`config.mk`:
```
export PLATFORM = ihp-sg13g2
export DESIGN_NAME = aes_round_ctrl_flat
export DESIGN_NICKNAME = d
export VERILOG_FILES = /design/src/rtl/aes_round_ctrl_pkg.sv /design/src/rtl/aes_round_ctrl_if.sv /design/src/rtl/aes_round_ctrl.sv /design/src/flat_wrapper.sv
export SDC_FILE = /design/constraint.sdc
export NUM_CORES = 1
export LEC_CHECK = 0
export BUFFER_PORTS_ARGS = -buffer_cell sg13g2_buf_2
export CAP_MARGIN = 25
export CORE_MARGIN = 20
export CORE_UTILIZATION = 59
export DETAILED_ROUTE_END_ITERATION = 10
export PLACE_DENSITY = 0.91
export SYNTH_ARGS = -nofsm -noshare
export SYNTH_HDL_FRONTEND = slang
export SYNTH_SLANG_ARGS = --single-unit
```
`constraint.sdc`:
```
create_clock -name clk -period 2.7 [get_ports clk]
set_input_delay 0.81 -clock clk [delete_from_list [all_inputs] [get_ports clk]]
set_output_delay 0.81 -clock clk [all_outputs]
set_load 0.02 [all_outputs]
```
`src/rtl/aes_round_ctrl_pkg.sv`:
```
// Shared constants, state/register types and the round-key index helper for the AES
// round sequencer.
package aes_round_ctrl_pkg;

  localparam int unsigned Nb          = 4;
  localparam int unsigned Nr          = 10;
  localparam int unsigned Nk          = 4;
  localparam int unsigned KexpTimeout = 64;

  localparam int unsigned Rkw  = $clog2(Nb * (Nr + 1));
  localparam int unsigned RndW = $clog2(Nr + 1);
  localparam int unsigned TmoW = $clog2(KexpTimeout + 1);

  typedef enum logic [2:0] {
    StIdle,
    StKexp,
    StReady,
    StRound,
    StDone
  } ctrl_state_e;

  typedef struct packed {
    ctrl_state_e     state;
    logic [RndW-1:0] round;
    logic [TmoW-1:0] tmo;
    logic            decrypt;
    logic            key_loaded;
    logic            err;
  } reg_t;

  typedef struct packed {
    logic           key_ready;
    logic           in_ready;
    logic           kexp_enable;
    logic           rnd_valid;
    logic           rnd_first;
    logic           rnd_last;
    logic           rnd_decrypt;
    logic [Rkw-1:0] rnd_kidx;
    logic           out_valid;
  } out_t;

  // Decryption walks the expanded key schedule backwards.
  function automatic logic [Rkw-1:0] kidx(input logic [RndW-1:0] rnd, input logic dec);
    logic [RndW-1:0] step;
    step = dec ? RndW'(Nr) - rnd : rnd;
    return Rkw'(step) * Rkw'(Nb);
  endfunction

endpackage

```
`src/rtl/aes_round_ctrl_if.sv`:
```
// Host, key-expansion and round-datapath handshake bundle of the AES round sequencer.
interface aes_round_ctrl_if;

  logic                                key_valid;
  logic                                key_ready;
  logic                                in_valid;
  logic                                in_decrypt;
  logic                                in_ready;
  logic                                kexp_enable;
  logic                                kexp_done;
  logic                                rnd_valid;
  logic                                rnd_first;
  logic                                rnd_last;
  logic                                rnd_decrypt;
  logic [aes_round_ctrl_pkg::Rkw-1:0] rnd_kidx;
  logic                                out_valid;
  logic                                out_ready;
  logic                                key_loaded;
  logic                                kexp_err;

  modport slave (
    input  key_valid, in_valid, in_decrypt, kexp_done, out_ready,
    output key_ready, in_ready, kexp_enable, rnd_valid, rnd_first, rnd_last, rnd_decrypt,
           rnd_kidx, out_valid, key_loaded, kexp_err
  );

  modport master (
    output key_valid, in_valid, in_decrypt, kexp_done, out_ready,
    input  key_ready, in_ready, kexp_enable, rnd_valid, rnd_first, rnd_last, rnd_decrypt,
           rnd_kidx, out_valid, key_loaded, kexp_err
  );

endinterface

```
`src/rtl/aes_round_ctrl.sv`:
```
// Sequencer between host requests and the AES key-expansion engine / round datapath:
// loads keys, then issues one round command per cycle for each accepted block.
module aes_round_ctrl
  import aes_round_ctrl_pkg::*;
(
  input logic             clk,
  input logic             rst,
  aes_round_ctrl_if.slave bus
);

  reg_t r_q, r_d;
  out_t o_q, o_d;

  logic key_acc;
  logic blk_acc;
  logic in_ready_gated;

  // A pending key request takes priority, so block acceptance is withdrawn that cycle.
  assign in_ready_gated = o_q.in_ready & ~bus.key_valid;
  assign key_acc        = bus.key_valid & o_q.key_ready;
  assign blk_acc        = bus.in_valid & in_ready_gated;

  always_comb begin
    r_d = r_q;
    unique case (r_q.state)
      StIdle, StReady: begin
        if (key_acc) begin
          r_d.state      = StKexp;
          r_d.tmo        = '0;
          r_d.key_loaded = 1'b0;
          r_d.err        = 1'b0;
        end else if (blk_acc) begin
          r_d.state   = StRound;
          r_d.round   = '0;
          r_d.decrypt = bus.in_decrypt;
        end
      end
      StKexp: begin
        if (bus.kexp_done) begin
          r_d.state      = StReady;
          r_d.key_loaded = 1'b1;
        end else if (r_q.tmo == TmoW'(KexpTimeout - 1)) begin
          r_d.state      = StIdle;
          r_d.err        = 1'b1;
          r_d.key_loaded = 1'b0;
        end else if (r_q.tmo != '1) begin
          r_d.tmo = r_q.tmo + 1'b1;
        end
      end
      StRound: begin
        if (r_q.round == RndW'(Nr)) begin
          r_d.state = StDone;
        end else begin
          r_d.round = r_q.round + 1'b1;
        end
      end
      StDone: begin
        if (o_q.out_valid && bus.out_ready) begin
          r_d.state = StReady;
        end
      end
      default: r_d.state = StIdle;
    endcase
  end

  // Outputs are a registered decode of the next state, so they track the state flops.
  always_comb begin
    o_d             = '0;
    o_d.key_ready   = (r_d.state == StIdle) || (r_d.state == StReady);
    o_d.in_ready    = (r_d.state == StReady);
    o_d.kexp_enable = key_acc;
    o_d.out_valid   = (r_d.state == StDone);
    if (r_d.state == StRound) begin
      o_d.rnd_valid   = 1'b1;
      o_d.rnd_first   = (r_d.round == '0);
      o_d.rnd_last    = (r_d.round == RndW'(Nr));
      o_d.rnd_decrypt = r_d.decrypt;
      o_d.rnd_kidx    = kidx(r_d.round, r_d.decrypt);
    end
  end

  always_ff @(posedge clk or negedge rst) begin
    if (!rst) begin
      r_q <= '0;
      o_q <= '0;
    end else begin
      r_q <= r_d;
      o_q <= o_d;
    end
  end

  assign bus.key_ready   = o_q.key_ready;
  assign bus.in_ready    = in_ready_gated;
  assign bus.kexp_enable = o_q.kexp_enable;
  assign bus.rnd_valid   = o_q.rnd_valid;
  assign bus.rnd_first   = o_q.rnd_first;
  assign bus.rnd_last    = o_q.rnd_last;
  assign bus.rnd_decrypt = o_q.rnd_decrypt;
  assign bus.rnd_kidx    = o_q.rnd_kidx;
  assign bus.out_valid   = o_q.out_valid;
  assign bus.key_loaded  = r_q.key_loaded;
  assign bus.kexp_err    = r_q.err;

endmodule
```
`src/flat_wrapper.sv`:
```
// flat-port wrapper written by rule: the top's interface ports become plain ports
module aes_round_ctrl_flat import aes_round_ctrl_pkg::*;
  (clk, rst, bus_key_valid, bus_in_valid, bus_in_decrypt, bus_kexp_done, bus_out_ready, bus_key_ready, bus_in_ready, bus_kexp_enable, bus_rnd_valid, bus_rnd_first, bus_rnd_last, bus_rnd_decrypt, bus_rnd_kidx, bus_out_valid, bus_key_loaded, bus_kexp_err);
  aes_round_ctrl_if bus_i ();
  input logic clk;
  input logic rst;
  input wire logic [$bits(bus_i.key_valid)-1:0] bus_key_valid;
  input wire logic [$bits(bus_i.in_valid)-1:0] bus_in_valid;
  input wire logic [$bits(bus_i.in_decrypt)-1:0] bus_in_decrypt;
  input wire logic [$bits(bus_i.kexp_done)-1:0] bus_kexp_done;
  input wire logic [$bits(bus_i.out_ready)-1:0] bus_out_ready;
  output wire logic [$bits(bus_i.key_ready)-1:0] bus_key_ready;
  output wire logic [$bits(bus_i.in_ready)-1:0] bus_in_ready;
  output wire logic [$bits(bus_i.kexp_enable)-1:0] bus_kexp_enable;
  output wire logic [$bits(bus_i.rnd_valid)-1:0] bus_rnd_valid;
  output wire logic [$bits(bus_i.rnd_first)-1:0] bus_rnd_first;
  output wire logic [$bits(bus_i.rnd_last)-1:0] bus_rnd_last;
  output wire logic [$bits(bus_i.rnd_decrypt)-1:0] bus_rnd_decrypt;
  output wire logic [$bits(bus_i.rnd_kidx)-1:0] bus_rnd_kidx;
  output wire logic [$bits(bus_i.out_valid)-1:0] bus_out_valid;
  output wire logic [$bits(bus_i.key_loaded)-1:0] bus_key_loaded;
  output wire logic [$bits(bus_i.kexp_err)-1:0] bus_kexp_err;
  assign bus_i.key_valid = bus_key_valid;
  assign bus_i.in_valid = bus_in_valid;
  assign bus_i.in_decrypt = bus_in_decrypt;
  assign bus_i.kexp_done = bus_kexp_done;
  assign bus_i.out_ready = bus_out_ready;
  assign bus_key_ready = bus_i.key_ready;
  assign bus_in_ready = bus_i.in_ready;
  assign bus_kexp_enable = bus_i.kexp_enable;
  assign bus_rnd_valid = bus_i.rnd_valid;
  assign bus_rnd_first = bus_i.rnd_first;
  assign bus_rnd_last = bus_i.rnd_last;
  assign bus_rnd_decrypt = bus_i.rnd_decrypt;
  assign bus_rnd_kidx = bus_i.rnd_kidx;
  assign bus_out_valid = bus_i.out_valid;
  assign bus_key_loaded = bus_i.key_loaded;
  assign bus_kexp_err = bus_i.kexp_err;
  aes_round_ctrl u_core (.clk(clk), .rst(rst), .bus(bus_i));
endmodule
```
======== Word level (Yosys, flattened, before mapping) ========
Cells that the tools add are included.
Widths: inputs -> output; s select.
word-level totals
  output and inout port bits .............. 16
  flip-flop bits (word level) ............. 31
cells by class
  equal/unequal tests ..................... 17
  $add $sub $neg .......................... 3
  muxes and demuxes ....................... 25
  reductions and logical operators ........ 10
  bitwise logic cells ..................... 4
operators with widths
  kind                 count
  $mux 7               5
  $mux 3               5
  $pmux 7 s2           1
  $eq 3x2->1 const B   4
  $mux 4               3
  $pmux 3 s4           1
  $mux 10              1
  $eq 4x4->1 const B   2
  $pmux 4 s2           1
  $add 7x1->7 const B  1
  $eq 7x6->1 const B   1
  $ne 7x7->1 const B   1
  $eq 3x3->1 const B   2
  $logic_not 3->1      2
  $ne 2x1->1 const B   3
  $mux 1               5
  $reduce_and 5->1     1
  $add 4x1->4 const B  1
  $logic_not 4->1      1
  $mux 2               2
  $ne 2x2->1 const B   2
  $pmux 2 s2           1
  $reduce_and 4->1     1
  $sub 4x4->4 const A  1
  9 further kinds      11

======== Logic depth before layout (Yosys ltp) ========
Gate-level depths: netlist of run 1.
  depth in word-level cells ............... 9
  depth in mapped cells ................... 7
  mapped depth without buffers ............ 6

======== Worst setup path before layout of run 1 ========
Ideal clock, no wire load.
  path type ............................... input to output
  start ................................... input bus_key_valid
  end ..................................... output bus_in_ready
  required time ........................... 1890 ps
  path slack .............................. 940 ps
  cell stages on the path ................. 1
  arrival time ............................ 950 ps
  buffers on the path ..................... 0
  cells stage by stage .................... nor2b_1
between the ends
  word-level cells in the longest chain between the ends .. 2
RTL lines
  what             line                  RTL
  start, declared  flat_wrapper.sv:7     input wire logic [$bits(bus_i.key_valid)-1:0] bus_key_valid;
  $not 1->1        aes_round_ctrl.sv:19  assign in_ready_gated = o_q.in_ready & ~bus.key_valid;
  $and 1x1->1      aes_round_ctrl.sv:19
  end, declared    flat_wrapper.sv:13    output wire logic [$bits(bus_i.in_ready)-1:0] bus_in_ready;
Every way passes these cells.

======== Worst setup path after layout of run 1 ========
Ends and elaborated chain as after synthesis.

==> impl_metrics.prom, run 1 <==
# TYPE chip_impl_metric gauge
chip_impl_metric{name="synth.yosys.seq_area_share",unit=""} 0.572
chip_impl_metric{name="powerDensity",unit="nW/µm²"} 479
chip_impl_metric{name="worst_r2r_path_depth",unit=""} 6
chip_impl_metric{name="final_gp_congestion",unit=""} 0.509
chip_impl_metric{name="actual_transition_at_the_worst_max_transition_pin",unit="ns"} 0.247
chip_impl_metric{name="gr-total-overflow",unit=""} 0
chip_impl_info{name="slowest_cp_cell",value="sg13g2_buf_2"} 1
chip_impl_metric{name="io-pin-count",unit=""} 23
chip_impl_metric{name="cts-root-to-sink-buffers",unit=""} 2
chip_impl_metric{name="routed_via_density",unit=""} 6.26
chip_impl_metric{name="grtUsagemetal3",unit=""} 0.0855
chip_impl_metric{name="chipHeight",unit="µm"} 104
chip_impl_metric{name="yosys_warn_count",unit=""} 1
chip_impl_metric{name="synthesis.instances",unit=""} 138
chip_impl_metric{name="num_rows",unit=""} 16
chip_impl_metric{name="cts-hold-fix-buffers",unit=""} 0
chip_impl_metric{name="setup_viol_count_final",unit=""} 0
chip_impl_metric{name="drt_pre_antenna_iters",unit=""} 4
chip_impl_metric{name="areaGrowthSynthToFinish",unit="%"} 8.48
chip_impl_metric{name="drv_slew",unit=""} 0
chip_impl_info{name="synth_comb_area_leader",value="simple AND/OR/NAND/NOR gates"} 1
chip_impl_metric{name="port-buffer-count",unit=""} 20
chip_impl_info{name="min-delay-start",value="u_core.r_q[8]"} 1
chip_impl_metric{name="synth_compound_area_frac",unit=""} 0.104
chip_impl_info{name="synth.area.top_cells",value="sg13g2_dfrbpq_1 (57%), sg13g2_o21ai_1 (5.3%), sg13g2_nand3_1 (4.2%)"} 1
chip_impl_metric{name="final_layout_size_suffix_gt1_frac",unit=""} 0.175
chip_impl_metric{name="slew_headroom",unit=""} 0.901
chip_impl_metric{name="final-hold-violation-count",unit=""} 0
chip_impl_info{name="unrepaired_setup_endpoints_after_global_routing",value="no"} 1
chip_impl_metric{name="clock_latency_of_the_later_clocked_register_in_the_worst_skew_pair",unit="ns"} 0.21
chip_impl_metric{name="timing.critical_path.arrival",unit="ns"} 1.06
chip_impl_info{name="start_kind",value="input port"} 1
chip_impl_info{name="critical_path_class",value="input port to output pin"} 1
chip_impl_metric{name="antenna_found_initial",unit=""} 0
chip_impl_metric{name="grt.metal2_usage",unit=""} 0.122
chip_impl_metric{name="post_cts.resized_instances",unit=""} 0
chip_impl_metric{name="placed_area",unit="µm²"} 2550
chip_impl_metric{name="ant_nets",unit=""} 0
chip_impl_metric{name="groute.layer.metal4.usage",unit=""} 0
chip_impl_metric{name="post-route-period-util",unit=""} 0.693
chip_impl_metric{name="maximum_vdd_drop",unit="V"} 0.00413
chip_impl_metric{name="synth.mux.area_fraction",unit=""} 0.0386
chip_impl_metric{name="postcts_setup_bufs",unit=""} 0
chip_impl_metric{name="timing.fmax",unit="GHz"} 0.535
chip_impl_metric{name="clkTransAtPathRegs",unit="ns"} 0.07
chip_impl_metric{name="cell_area_after_synthesis",unit="µm²"} 2400
chip_impl_metric{name="postSynthRegisterBits",unit=""} 28
chip_impl_info{name="cp_cell_sequence",value="buf_2 > nor2b_1 > buf_2"} 1
chip_impl_metric{name="stdcell_area",unit="µm²"} 2600
chip_impl_metric{name="finish.net_count",unit=""} 169
chip_impl_metric{name="multi_input_area",unit="µm²"} 898
chip_impl_metric{name="die_w",unit="µm"} 104
chip_impl_metric{name="timing.hold.ws",unit="ns"} 0.303
chip_impl_metric{name="first_global_vias",unit=""} 1008
chip_impl_metric{name="synth_simple_gate_area_frac",unit=""} 0.232
chip_impl_metric{name="placement.setup.worst_slack",unit="ns"} 0.830
chip_impl_metric{name="dr_total_vias",unit=""} 1002
chip_impl_metric{name="num-fill-cells",unit=""} 185
chip_impl_metric{name="global_route_wire_length_before_repair",unit="mm"} 5.86
chip_impl_info{name="worstReg2RegStart",value="u_core.r_q[15]"} 1
chip_impl_metric{name="whs_path_depth",unit=""} 2
chip_impl_metric{name="pin_count_of_the_biggest_net_entering_global_routing",unit=""} 9
chip_impl_metric{name="yosys_top_cell_area_share",unit=""} 0.572
chip_impl_metric{name="r2r_slack",unit="ns"} 1.46
chip_impl_metric{name="drtIter0Drc",unit=""} 69
chip_impl_metric{name="route.final.wire_length",unit="mm"} 3.57
chip_impl_metric{name="syn_area_per_cell",unit="µm²"} 17.4
chip_impl_info{name="busiest_layer",value="Metal2"} 1
chip_impl_metric{name="floorplan.core_area",unit="µm²"} 3830
chip_impl_info{name="status",value="completed"} 1
chip_impl_metric{name="synth_xor_area_frac",unit=""} 0
chip_impl_info{name="path_delay_family",value="buffers and inverters"} 1
chip_impl_metric{name="starting_density",unit=""} 0.625
chip_impl_metric{name="required",unit="ns"} 1.89
chip_impl_info{name="cp-end-kind",value="output pin"} 1
chip_impl_metric{name="fp.dieArea",unit="µm²"} 10800
chip_impl_metric{name="cpPeakStageDelay",unit="ns"} 0.11
chip_impl_metric{name="fin_tns_setup",unit="ns"} 0
chip_impl_info{name="synth_top_area_cell",value="sg13g2_dfrbpq_1"} 1
chip_impl_info{name="cp_common_cell",value="sg13g2_buf_2"} 1
chip_impl_metric{name="floorplan.tapcells",unit=""} 0
chip_impl_metric{name="post-route-drc-count",unit=""} 0
chip_impl_metric{name="number_of_sinks_driven_by_the_clock_tree",unit=""} 28
chip_impl_info{name="clk_root_buffer_cell",value="sg13g2_buf_2"} 1
chip_impl_metric{name="final-seq-area",unit="µm²"} 1370
chip_impl_metric{name="finalWorstSetupSlack",unit="ns"} 0.830
chip_impl_metric{name="num_antenna_cells",unit=""} 0
chip_impl_metric{name="period_needed",unit="ns"} 1.87
chip_impl_info{name="hold_end",value="u_core.r_q[8]"} 1
chip_impl_metric{name="timing.critical_path.buf_inv",unit=""} 2
chip_impl_metric{name="cts_inserted_buffers",unit=""} 5
chip_impl_info{name="cts_tree",value="built"} 1
chip_impl_info{name="holdCritPathClass",value="flip-flop to flip-flop"} 1
chip_impl_metric{name="cts_htree_levels",unit=""} 2
chip_impl_metric{name="max-cap-violations",unit=""} 0
chip_impl_metric{name="max_fanout_violation_count",unit=""} 0
chip_impl_metric{name="netlist-cell-type-count",unit=""} 27
chip_impl_metric{name="post_drt_wl_per_cell",unit="µm"} 22.3
chip_impl_info{name="crit-reg2reg-capture",value="u_core.bus.rnd_kidx[5]"} 1
chip_impl_metric{name="global_route_usage_over_all_layers",unit=""} 0.0507
chip_impl_metric{name="highest_fanout_seen_on_the_critical_path",unit=""} 4
chip_impl_metric{name="place_hpwl",unit="mm"} 2.84
chip_impl_metric{name="cellLeakagePower",unit="nW"} 90.3
chip_impl_metric{name="finalClockSkew",unit="ns"} 0.00464
worst min-delay path: stages, from the launching register on:
cell and delay, ns:
sg13g2_dfrbpq_1 0.20, sg13g2_inv_1 0.03, sg13g2_a21oi_1 0.05
per-stage QoR:
step | cells | power (W) | util
3_3_place_gp | 155 | 0.00113 | 0.667
6_report | 160 | 0.00124 | 0.679
4_1_cts | 160 | 0.00125 | 0.679
3_5_place_dp | 155 | 0.00114 | 0.667
5_1_grt | 160 | 0.00131 | 0.679
2_1_floorplan | 139 | 0.00104 | -
routing by layer:
metal / wire (µm) / part of all wire / vias to the layer above
Metal1: - / - / 532
Metal2: 1830 / 0.51 / 459
Metal3: 1690 / 0.47 / 11
Metal4: 49 / 0.014 / 0
Metal5: 0 / 0 / -
cell usage in the layout, fill, tap and decap left out:
master	netlist	final
sg13g2_buf_2	1	25
sg13g2_a21o_1	4	4
sg13g2_mux2_2	1	1
sg13g2_nor2_1	9	9
sg13g2_or2_1	2	2
sg13g2_and2_1	8	8
sg13g2_dfrbpq_1	28	28
sg13g2_o21ai_1	14	14
sg13g2_tielo	1	2
sg13g2_nor3_1	2	2
sg13g2_nand2b_1	3	3
sg13g2_nor2b_1	6	6
sg13g2_nor4_1	1	1
sg13g2_nand2_1	7	7
sg13g2_nand4_1	4	4
sg13g2_buf_1	7	4
sg13g2_inv_1	11	11
sg13g2_a21oi_1	4	4
sg13g2_a22oi_1	2	2
sg13g2_nor2_2	1	1
sg13g2_a221oi_1	1	1
sg13g2_nor3_2	1	1
sg13g2_nand3_1	11	11
sg13g2_nand3b_1	2	2
sg13g2_and4_1	2	2
sg13g2_or3_1	1	1
sg13g2_mux2_1	4	4
cell families after synthesis:
family | Yosys count
simple gates | 60
flops | 28
mux | 5
compound gates | 25
buf+inv | 19
other cells | 1
where the power goes:
group / switching (W) / internal (W) / total (W)
Sequential: 0.0000584 / 0.000727 / 0.000785
Clock: 0.0000754 / 0.0000372 / 0.000113
Combinational: 0.000202 / 0.000144 / 0.000346
Total: 0.000336 / 0.000908 / 0.00124
final cells by class:
| class | count | share of cell area |
|---|---|---|
| Tie cell | 2 | 0.00558 |
| Timing Repair Buffer | 24 | 0.0809 |
| Multi-Input combinational cell | 90 | 0.345 |
| Clock buffer | 5 | 0.0174 |
| Inverter | 11 | 0.0230 |
| Sequential cell | 28 | 0.528 |
state kept, by name, summed over array words and instances (netlist names):
signal and count:
u_core.bus.rnd_first 1, u_core.bus.rnd_valid 1, u_core.r_q 14, u_core.bus.rnd_decrypt 1, u_core.bus.out_valid 1, u_core.o_q 1
u_core.bus.key_loaded 1, u_core.bus.rnd_kidx 4, u_core.bus.key_ready 1, u_core.bus.rnd_last 1, u_core.bus.kexp_err 1, u_core.bus.kexp_enable 1
worst max path at each step:
stage,start,endpoint,depth (start not counted)
2_1_floorplan,bus_key_valid,bus_in_ready,1
3_3_place_gp,bus_key_valid,bus_in_ready,3
3_5_place_dp,bus_key_valid,bus_in_ready,3
4_1_cts,bus_key_valid,bus_in_ready,3
5_1_grt,bus_key_valid,bus_in_ready,3
6_report,bus_key_valid,bus_in_ready,3
synth_stat cells (all sizes together):
cell type / count
a21o: 4
a21oi: 4
a221oi: 1
a22oi: 2
and2: 8
and4: 2
buf: 8
dfrbpq: 28
inv: 11
mux2: 5
nand2: 7
nand2b: 3
nand3: 11
nand3b: 2
nand4: 4
nor2: 10
nor2b: 6
nor3: 3
nor4: 1
o21ai: 14
or2: 2
or3: 1
tielo: 1
(Power assumes the default switching activity.)
==> run 2, diff against run 1 <==
- CORE_UTILIZATION: 59 -> 50
- PLACE_DENSITY: 0.91 -> 0.83
- clock period: 2.7 -> 1.62 ns (I/O delays scaled with it)
==> run 2 against run 1 <==
Net effect:
- sequential cell count unchanged
- cell area up 0.28%
- register-to-register slack worse by 1.2 ns
- combinational power up 70%
- critical path depth up 3
- non-clock buffer count up 1
==> impl_metrics.prom, run 2 (synthesis results as in run 1) <==
# TYPE chip_impl_metric gauge
chip_impl_metric{name="worst_r2r_path_depth",unit=""} 6
chip_impl_metric{name="route.final.wire_length",unit="mm"} 4.04
chip_impl_metric{name="timing.fmax",unit="GHz"} 0.756
chip_impl_metric{name="fp.dieArea",unit="µm²"} 11900
chip_impl_metric{name="largest_register_ff_count",unit=""} 14
chip_impl_metric{name="actual_transition_at_the_worst_max_transition_pin",unit="ns"} 0.280
chip_impl_metric{name="place_hpwl",unit="mm"} 3.19
chip_impl_info{name="endpoint",value="u_core.bus.rnd_kidx[3]"} 1
chip_impl_metric{name="cts-root-to-sink-buffers",unit=""} 2
chip_impl_info{name="holdCritPathClass",value="flip-flop to flip-flop"} 1
chip_impl_metric{name="finalClockSkew",unit="ns"} 0.00739
chip_impl_info{name="layout.cells.most_common",value="sg13g2_dfrbpq_1"} 1
chip_impl_info{name="worstReg2RegStart",value="u_core.r_q[15]"} 1
chip_impl_metric{name="first_global_vias",unit=""} 1080
chip_impl_metric{name="finalWorstSetupSlack",unit="ns"} 0.297
chip_impl_info{name="top_register",value="u_core.r_q"} 1
chip_impl_info{name="status",value="completed"} 1
chip_impl_metric{name="placement.setup.worst_slack",unit="ns"} 0.0992
chip_impl_metric{name="post-route-period-util",unit=""} 0.817
chip_impl_metric{name="global_route_usage_over_all_layers",unit=""} 0.0492
chip_impl_metric{name="num_rows",unit=""} 17
chip_impl_info{name="start_kind",value="flip-flop"} 1
chip_impl_metric{name="drv_slew",unit=""} 0
chip_impl_metric{name="post_cts.resized_instances",unit=""} 0
chip_impl_metric{name="num-fill-cells",unit=""} 250
chip_impl_info{name="crit_path_start",value="u_core.r_q[15]"} 1
chip_impl_metric{name="fin_tns_setup",unit="ns"} 0
chip_impl_metric{name="clock_latency_of_the_later_clocked_register_in_the_worst_skew_pair",unit="ns"} 0.21
chip_impl_metric{name="floorplan.core_area",unit="µm²"} 4410
chip_impl_info{name="critical_path_class",value="flip-flop to flip-flop"} 1
chip_impl_metric{name="io-pin-count",unit=""} 23
chip_impl_metric{name="cellLeakagePower",unit="nW"} 122
chip_impl_metric{name="die_w",unit="µm"} 109
chip_impl_info{name="cp-end-kind",value="flip-flop"} 1
chip_impl_metric{name="post_drt_wl_per_cell",unit="µm"} 25.1
chip_impl_metric{name="num_antenna_cells",unit=""} 0
chip_impl_metric{name="gr-total-overflow",unit=""} 0
chip_impl_metric{name="finish.net_count",unit=""} 170
chip_impl_metric{name="highest_fanout_seen_on_the_critical_path",unit=""} 7
chip_impl_metric{name="port-buffer-count",unit=""} 20
chip_impl_metric{name="ant_nets",unit=""} 0
chip_impl_metric{name="cts_inserted_buffers",unit=""} 5
chip_impl_metric{name="setup_viol_count_final",unit=""} 0
chip_impl_metric{name="routed_via_density",unit=""} 6.47
chip_impl_metric{name="max_fanout_violation_count",unit=""} 0
chip_impl_metric{name="period_needed",unit="ns"} 1.32
chip_impl_metric{name="whs_path_depth",unit=""} 1
chip_impl_metric{name="required",unit="ns"} 1.71
chip_impl_metric{name="areaGrowthSynthToFinish",unit="%"} 8.78
chip_impl_info{name="crit-reg2reg-capture",value="u_core.bus.rnd_kidx[3]"} 1
chip_impl_info{name="cts_tree",value="built"} 1
chip_impl_metric{name="cts-hold-fix-buffers",unit=""} 0
chip_impl_info{name="unrepaired_setup_endpoints_after_global_routing",value="no"} 1
chip_impl_metric{name="final-seq-area",unit="µm²"} 1370
chip_impl_metric{name="final-hold-violation-count",unit=""} 0
chip_impl_metric{name="drtIter0Drc",unit=""} 95
chip_impl_metric{name="final_gp_congestion",unit=""} 0.525
chip_impl_metric{name="postcts_setup_bufs",unit=""} 0
chip_impl_metric{name="dr_total_vias",unit=""} 1042
chip_impl_metric{name="maximum_vdd_drop",unit="V"} 0.00510
chip_impl_metric{name="drt_pre_antenna_iters",unit=""} 4
chip_impl_metric{name="cts_htree_levels",unit=""} 2
chip_impl_metric{name="powerDensity",unit="nW/µm²"} 803
chip_impl_metric{name="final_layout_size_suffix_gt1_frac",unit=""} 0.174
chip_impl_info{name="clk_root_buffer_cell",value="sg13g2_buf_2"} 1
chip_impl_metric{name="r2r_slack",unit="ns"} 0.30
chip_impl_metric{name="number_of_sinks_driven_by_the_clock_tree",unit=""} 28
chip_impl_metric{name="starting_density",unit=""} 0.543
chip_impl_metric{name="slew_headroom",unit=""} 0.888
chip_impl_metric{name="post-route-drc-count",unit=""} 0
chip_impl_metric{name="multi_input_area",unit="µm²"} 898
chip_impl_metric{name="global_route_wire_length_before_repair",unit="mm"} 6.54
chip_impl_metric{name="chipHeight",unit="µm"} 109
chip_impl_info{name="mostFrequentLayoutCells",value="sg13g2_dfrbpq_1 (28), sg13g2_buf_2 (25), sg13g2_o21ai_1 (14)"} 1
chip_impl_metric{name="max-cap-violations",unit=""} 0
chip_impl_metric{name="pin_count_of_the_biggest_net_entering_global_routing",unit=""} 9
chip_impl_metric{name="clkTransAtPathRegs",unit="ns"} 0.07
chip_impl_metric{name="floorplan.tapcells",unit=""} 0
chip_impl_metric{name="antenna_found_initial",unit=""} 0
chip_impl_metric{name="timing.critical_path.arrival",unit="ns"} 1.41
## run 2: cell count changes in the layout (fill, tap and decap cells not counted)
cell | previous run | this run
sg13g2_buf_1 | 4 | 5
## run 2: where the power goes
group	total [W]	internal, W	switching, W
Combinational	0.000589	0.000241	0.000348
Clock	0.000193	0.0000621	0.000130
Sequential	0.00131	0.00121	0.000100
## run 2: worst max-delay path, cell delays in order (launching register included)
cell and delay (ns):
sg13g2_dfrbpq_1 0.27, sg13g2_nand3b_1 0.29, sg13g2_buf_1 0.16, sg13g2_a21o_1 0.13, sg13g2_mux2_1 0.15, sg13g2_and4_1 0.11
sg13g2_nor3_1 0.09
## run 2: cell type report
| cell class | count | share of cell area |
|---|---|---|
| flip-flops and latches | 28 | 0.526 |
| clock buffers | 5 | 0.0174 |
| tie cells | 2 | 0.00557 |
| multi-input cells | 90 | 0.344 |
| inverters | 11 | 0.0230 |
| repair buffers | 25 | 0.0835 |
## run 2: worst min path at each step
| stage | endpoint | start |
|---|---|---|
| after global placement | u_core.bus.kexp_err | u_core.bus.kexp_err |
| after detailed placement | u_core.r_q[6] | u_core.r_q[6] |
| final | u_core.r_q[6] | u_core.r_q[6] |
| after global routing | u_core.r_q[6] | u_core.r_q[6] |
| after CTS | u_core.r_q[6] | u_core.r_q[6] |
| after floorplan | u_core.r_q[8] | u_core.r_q[8] |
## run 2: through the flow
step	util	cells	instance area, µm²	power (W)	hold WS [ns]
floorplan	-	139	2400	0.00174	0.266
global placement	0.581	156	2560	0.00189	0.273
detailed placement	0.581	156	2560	0.00192	0.286
CTS	0.591	161	2610	0.00210	0.308
global route	0.591	161	2610	0.00221	0.329
finish	0.591	161	2610	0.00209	0.309
## run 2: layer usage
metal	GRT usage	wire, µm
Metal2	0.130	2160
Metal3	0.0741	1750
Metal4	0	122
Metal5	0	0
==> run 3, diff against run 2 <==
- CORE_UTILIZATION: 50 -> 55
- PLACE_DENSITY: 0.83 -> 0.86
- clock period: 1.62 -> 1.4 ns (I/O delays scaled with it)
==> run 3 against run 2 <==
Net effect:
- routed wire length decreased by 7.5%
- count of clock-buffer cells in the layout unchanged
- global-route usage is 0.22 points higher
- sequential share of layout area fell by 1.3 points
- worst hold slack got worse by 0.011 ns
- critical endpoint is now u_core.bus.rnd_kidx[5]
- largest cell class unchanged
==> impl_metrics.prom, run 3 (synthesis results as in run 1) <==
# TYPE chip_impl_metric gauge
chip_impl_metric{name="highest_fanout_seen_on_the_critical_path",unit=""} 4
chip_impl_metric{name="place_hpwl",unit="mm"} 3.05
chip_impl_info{name="critical_path_class",value="input port to flip-flop"} 1
chip_impl_metric{name="cts-root-to-sink-buffers",unit=""} 2
chip_impl_metric{name="gr-total-overflow",unit=""} 0
chip_impl_metric{name="final-hold-violation-count",unit=""} 0
chip_impl_metric{name="finish.net_count",unit=""} 178
chip_impl_metric{name="drv_slew",unit=""} 0
chip_impl_metric{name="chipHeight",unit="µm"} 106
chip_impl_metric{name="powerDensity",unit="nW/µm²"} 912
chip_impl_metric{name="floorplan.core_area",unit="µm²"} 3980
chip_impl_metric{name="number_of_sinks_driven_by_the_clock_tree",unit=""} 28
chip_impl_metric{name="cts_inserted_buffers",unit=""} 5
chip_impl_metric{name="fp.dieArea",unit="µm²"} 11200
chip_impl_metric{name="fin_tns_setup",unit="ns"} 0
chip_impl_metric{name="dr_wl_metal4",unit="µm"} 201
chip_impl_metric{name="maximum_vdd_drop",unit="V"} 0.0101
chip_impl_info{name="top_register",value="u_core.r_q"} 1
chip_impl_metric{name="max-cap-violations",unit=""} 0
chip_impl_metric{name="post_cts.resized_instances",unit=""} 0
chip_impl_info{name="start_kind",value="input port"} 1
chip_impl_metric{name="post_drt_wl_per_cell",unit="µm"} 22.1
chip_impl_metric{name="dr_total_vias",unit=""} 1063
chip_impl_metric{name="global_route_wire_length_before_repair",unit="mm"} 6.23
chip_impl_metric{name="floorplan.tapcells",unit=""} 0
chip_impl_metric{name="post-route-drc-count",unit=""} 0
chip_impl_info{name="cp_cell_sequence",value="buf_2 > nand3b_1 > o21ai_1 > or2_1 > nand4_1 > mux2_1"} 1
chip_impl_metric{name="areaGrowthSynthToFinish",unit="%"} 11.5
chip_impl_metric{name="timing.hold.ws",unit="ns"} 0.298
chip_impl_metric{name="post-route-period-util",unit=""} 0.904
chip_impl_info{name="mostFrequentLayoutCells",value="sg13g2_dfrbpq_1 (28), sg13g2_buf_2 (25), sg13g2_o21ai_1 (14)"} 1
chip_impl_metric{name="route.final.wire_length",unit="mm"} 3.73
chip_impl_metric{name="actual_transition_at_the_worst_max_transition_pin",unit="ns"} 0.242
chip_impl_info{name="cp-end-kind",value="flip-flop"} 1
chip_impl_info{name="layout.cells.most_common",value="sg13g2_dfrbpq_1"} 1
chip_impl_metric{name="num_rows",unit=""} 16
chip_impl_metric{name="period_needed",unit="ns"} 1.27
chip_impl_metric{name="num-fill-cells",unit=""} 196
chip_impl_metric{name="cellLeakagePower",unit="nW"} 95.8
chip_impl_info{name="cts_tree",value="built"} 1
chip_impl_metric{name="cts_htree_levels",unit=""} 2
chip_impl_metric{name="drtIter0Drc",unit=""} 103
chip_impl_metric{name="timing.fmax",unit="GHz"} 0.790
chip_impl_metric{name="first_global_vias",unit=""} 1078
chip_impl_metric{name="global_route_usage_over_all_layers",unit=""} 0.0513
chip_impl_metric{name="largest_register_ff_count",unit=""} 14
chip_impl_metric{name="final_gp_congestion",unit=""} 0.531
chip_impl_info{name="status",value="completed"} 1
chip_impl_metric{name="clock_latency_of_the_later_clocked_register_in_the_worst_skew_pair",unit="ns"} 0.19
chip_impl_metric{name="port-buffer-count",unit=""} 20
chip_impl_metric{name="timing.critical_path.arrival",unit="ns"} 1.34
chip_impl_metric{name="metal3_wirelength",unit="mm"} 1.73
chip_impl_metric{name="starting_density",unit=""} 0.603
chip_impl_metric{name="slew_headroom",unit=""} 0.904
chip_impl_info{name="holdCritPathClass",value="flip-flop to flip-flop"} 1
chip_impl_metric{name="die_w",unit="µm"} 106
chip_impl_metric{name="ant_nets",unit=""} 0
chip_impl_metric{name="finalClockSkew",unit="ns"} 0.0118
chip_impl_metric{name="antenna_found_initial",unit=""} 0
chip_impl_metric{name="setup_viol_count_final",unit=""} 0
chip_impl_metric{name="drt-metal2-wl",unit="mm"} 1.80
chip_impl_metric{name="cpPeakStageDelay",unit="ns"} 0.25
chip_impl_info{name="unrepaired_setup_endpoints_after_global_routing",value="no"} 1
chip_impl_metric{name="routed_via_density",unit=""} 6.29
chip_impl_info{name="slowest_cp_cell",value="sg13g2_o21ai_1"} 1
chip_impl_metric{name="pin_count_of_the_biggest_net_entering_global_routing",unit=""} 9
chip_impl_metric{name="max_fanout_violation_count",unit=""} 0
chip_impl_metric{name="final_layout_size_suffix_gt1_frac",unit=""} 0.172
chip_impl_metric{name="drt_pre_antenna_iters",unit=""} 4
chip_impl_metric{name="num_antenna_cells",unit=""} 0
chip_impl_metric{name="io-pin-count",unit=""} 23
chip_impl_metric{name="clkTransAtPathRegs",unit="ns"} 0.07
chip_impl_metric{name="required",unit="ns"} 1.47
chip_impl_info{name="clk_root_buffer_cell",value="sg13g2_buf_2"} 1
run 3: changes by cell type in the layout (fill, tap and decap cells not counted):
cell | before | now
sg13g2_buf_1 | 5 | 12
sg13g2_buf_4 | 0 | 1
run 3: layer usage:
metal   global-route usage  share of wire  vias up
Metal1                   -              -      555
Metal4            0.000884          0.054        0
Metal3              0.0826           0.46       45
Metal2               0.128           0.48      463
Metal5                   0              0        -
run 3: timing repair:
item                       CTS  global route
setup buffers                0             2
setup endpoints to repair    0             3
hold buffers                 0             0
run 3: metrics by stage:
| stage | total power (W) | utilization | area, µm² | setup slack, ns | instances |
|---|---|---|---|---|---|
| 3_3_place_gp | 0.00219 | 0.655 | 2610 | 0.00723 | 162 |
| 4_1_cts | 0.00243 | 0.667 | 2650 | 0.100 | 167 |
| 2_1_floorplan | 0.00201 | - | 2400 | 0.146 | 139 |
| 3_5_place_dp | 0.00223 | 0.655 | 2610 | -0.0411 | 162 |
| 6_report | 0.00244 | 0.672 | 2670 | 0.134 | 169 |
| 5_1_grt | 0.00257 | 0.672 | 2670 | 0.0362 | 169 |
run 3: final timing paths:
check | startpoint | to | slack (ns) | cells after the start
worst max-delay path | bus_key_valid | u_core.bus.rnd_kidx[5] | 0.13 | 6
max in group asynchronous | rst | u_core.r_q[15] | 0.66 | 2
min in group asynchronous | rst | u_core.r_q[8] | 0.46 | 1
worst min register to register | u_core.r_q[8] | u_core.r_q[8] | 0.30 | 2
worst min-delay path | u_core.r_q[8] | u_core.r_q[8] | 0.30 | 2
worst max register to register | u_core.r_q[3] | u_core.o_q[12] | 0.16 | 5
run 3: area by class of cell:
type,count,area [µm²],area share
flip-flops and latches,28,1370,0.513
multi-input cells,90,898,0.336
tie cells,2,14.5,0.00543
inverters,11,59.9,0.0224
clock buffers,5,45.4,0.0170
repair buffers,33,283,0.106
run 3: report_power, final:
group,internal (W),switching [W]
combinational,0.000302,0.000418
clock,0.0000719,0.000138
sequential,0.00140,0.000106
total,0.00178,0.000662
run 3: critical path, delay by kind of cell:
kind | cells | cell delay (ns)
AOI/OAI and AO/OA | 1 | 0.25
buffers and inverters | 1 | 0.06
muxes | 1 | 0.16
and+or+nand+nor | 3 | 0.45
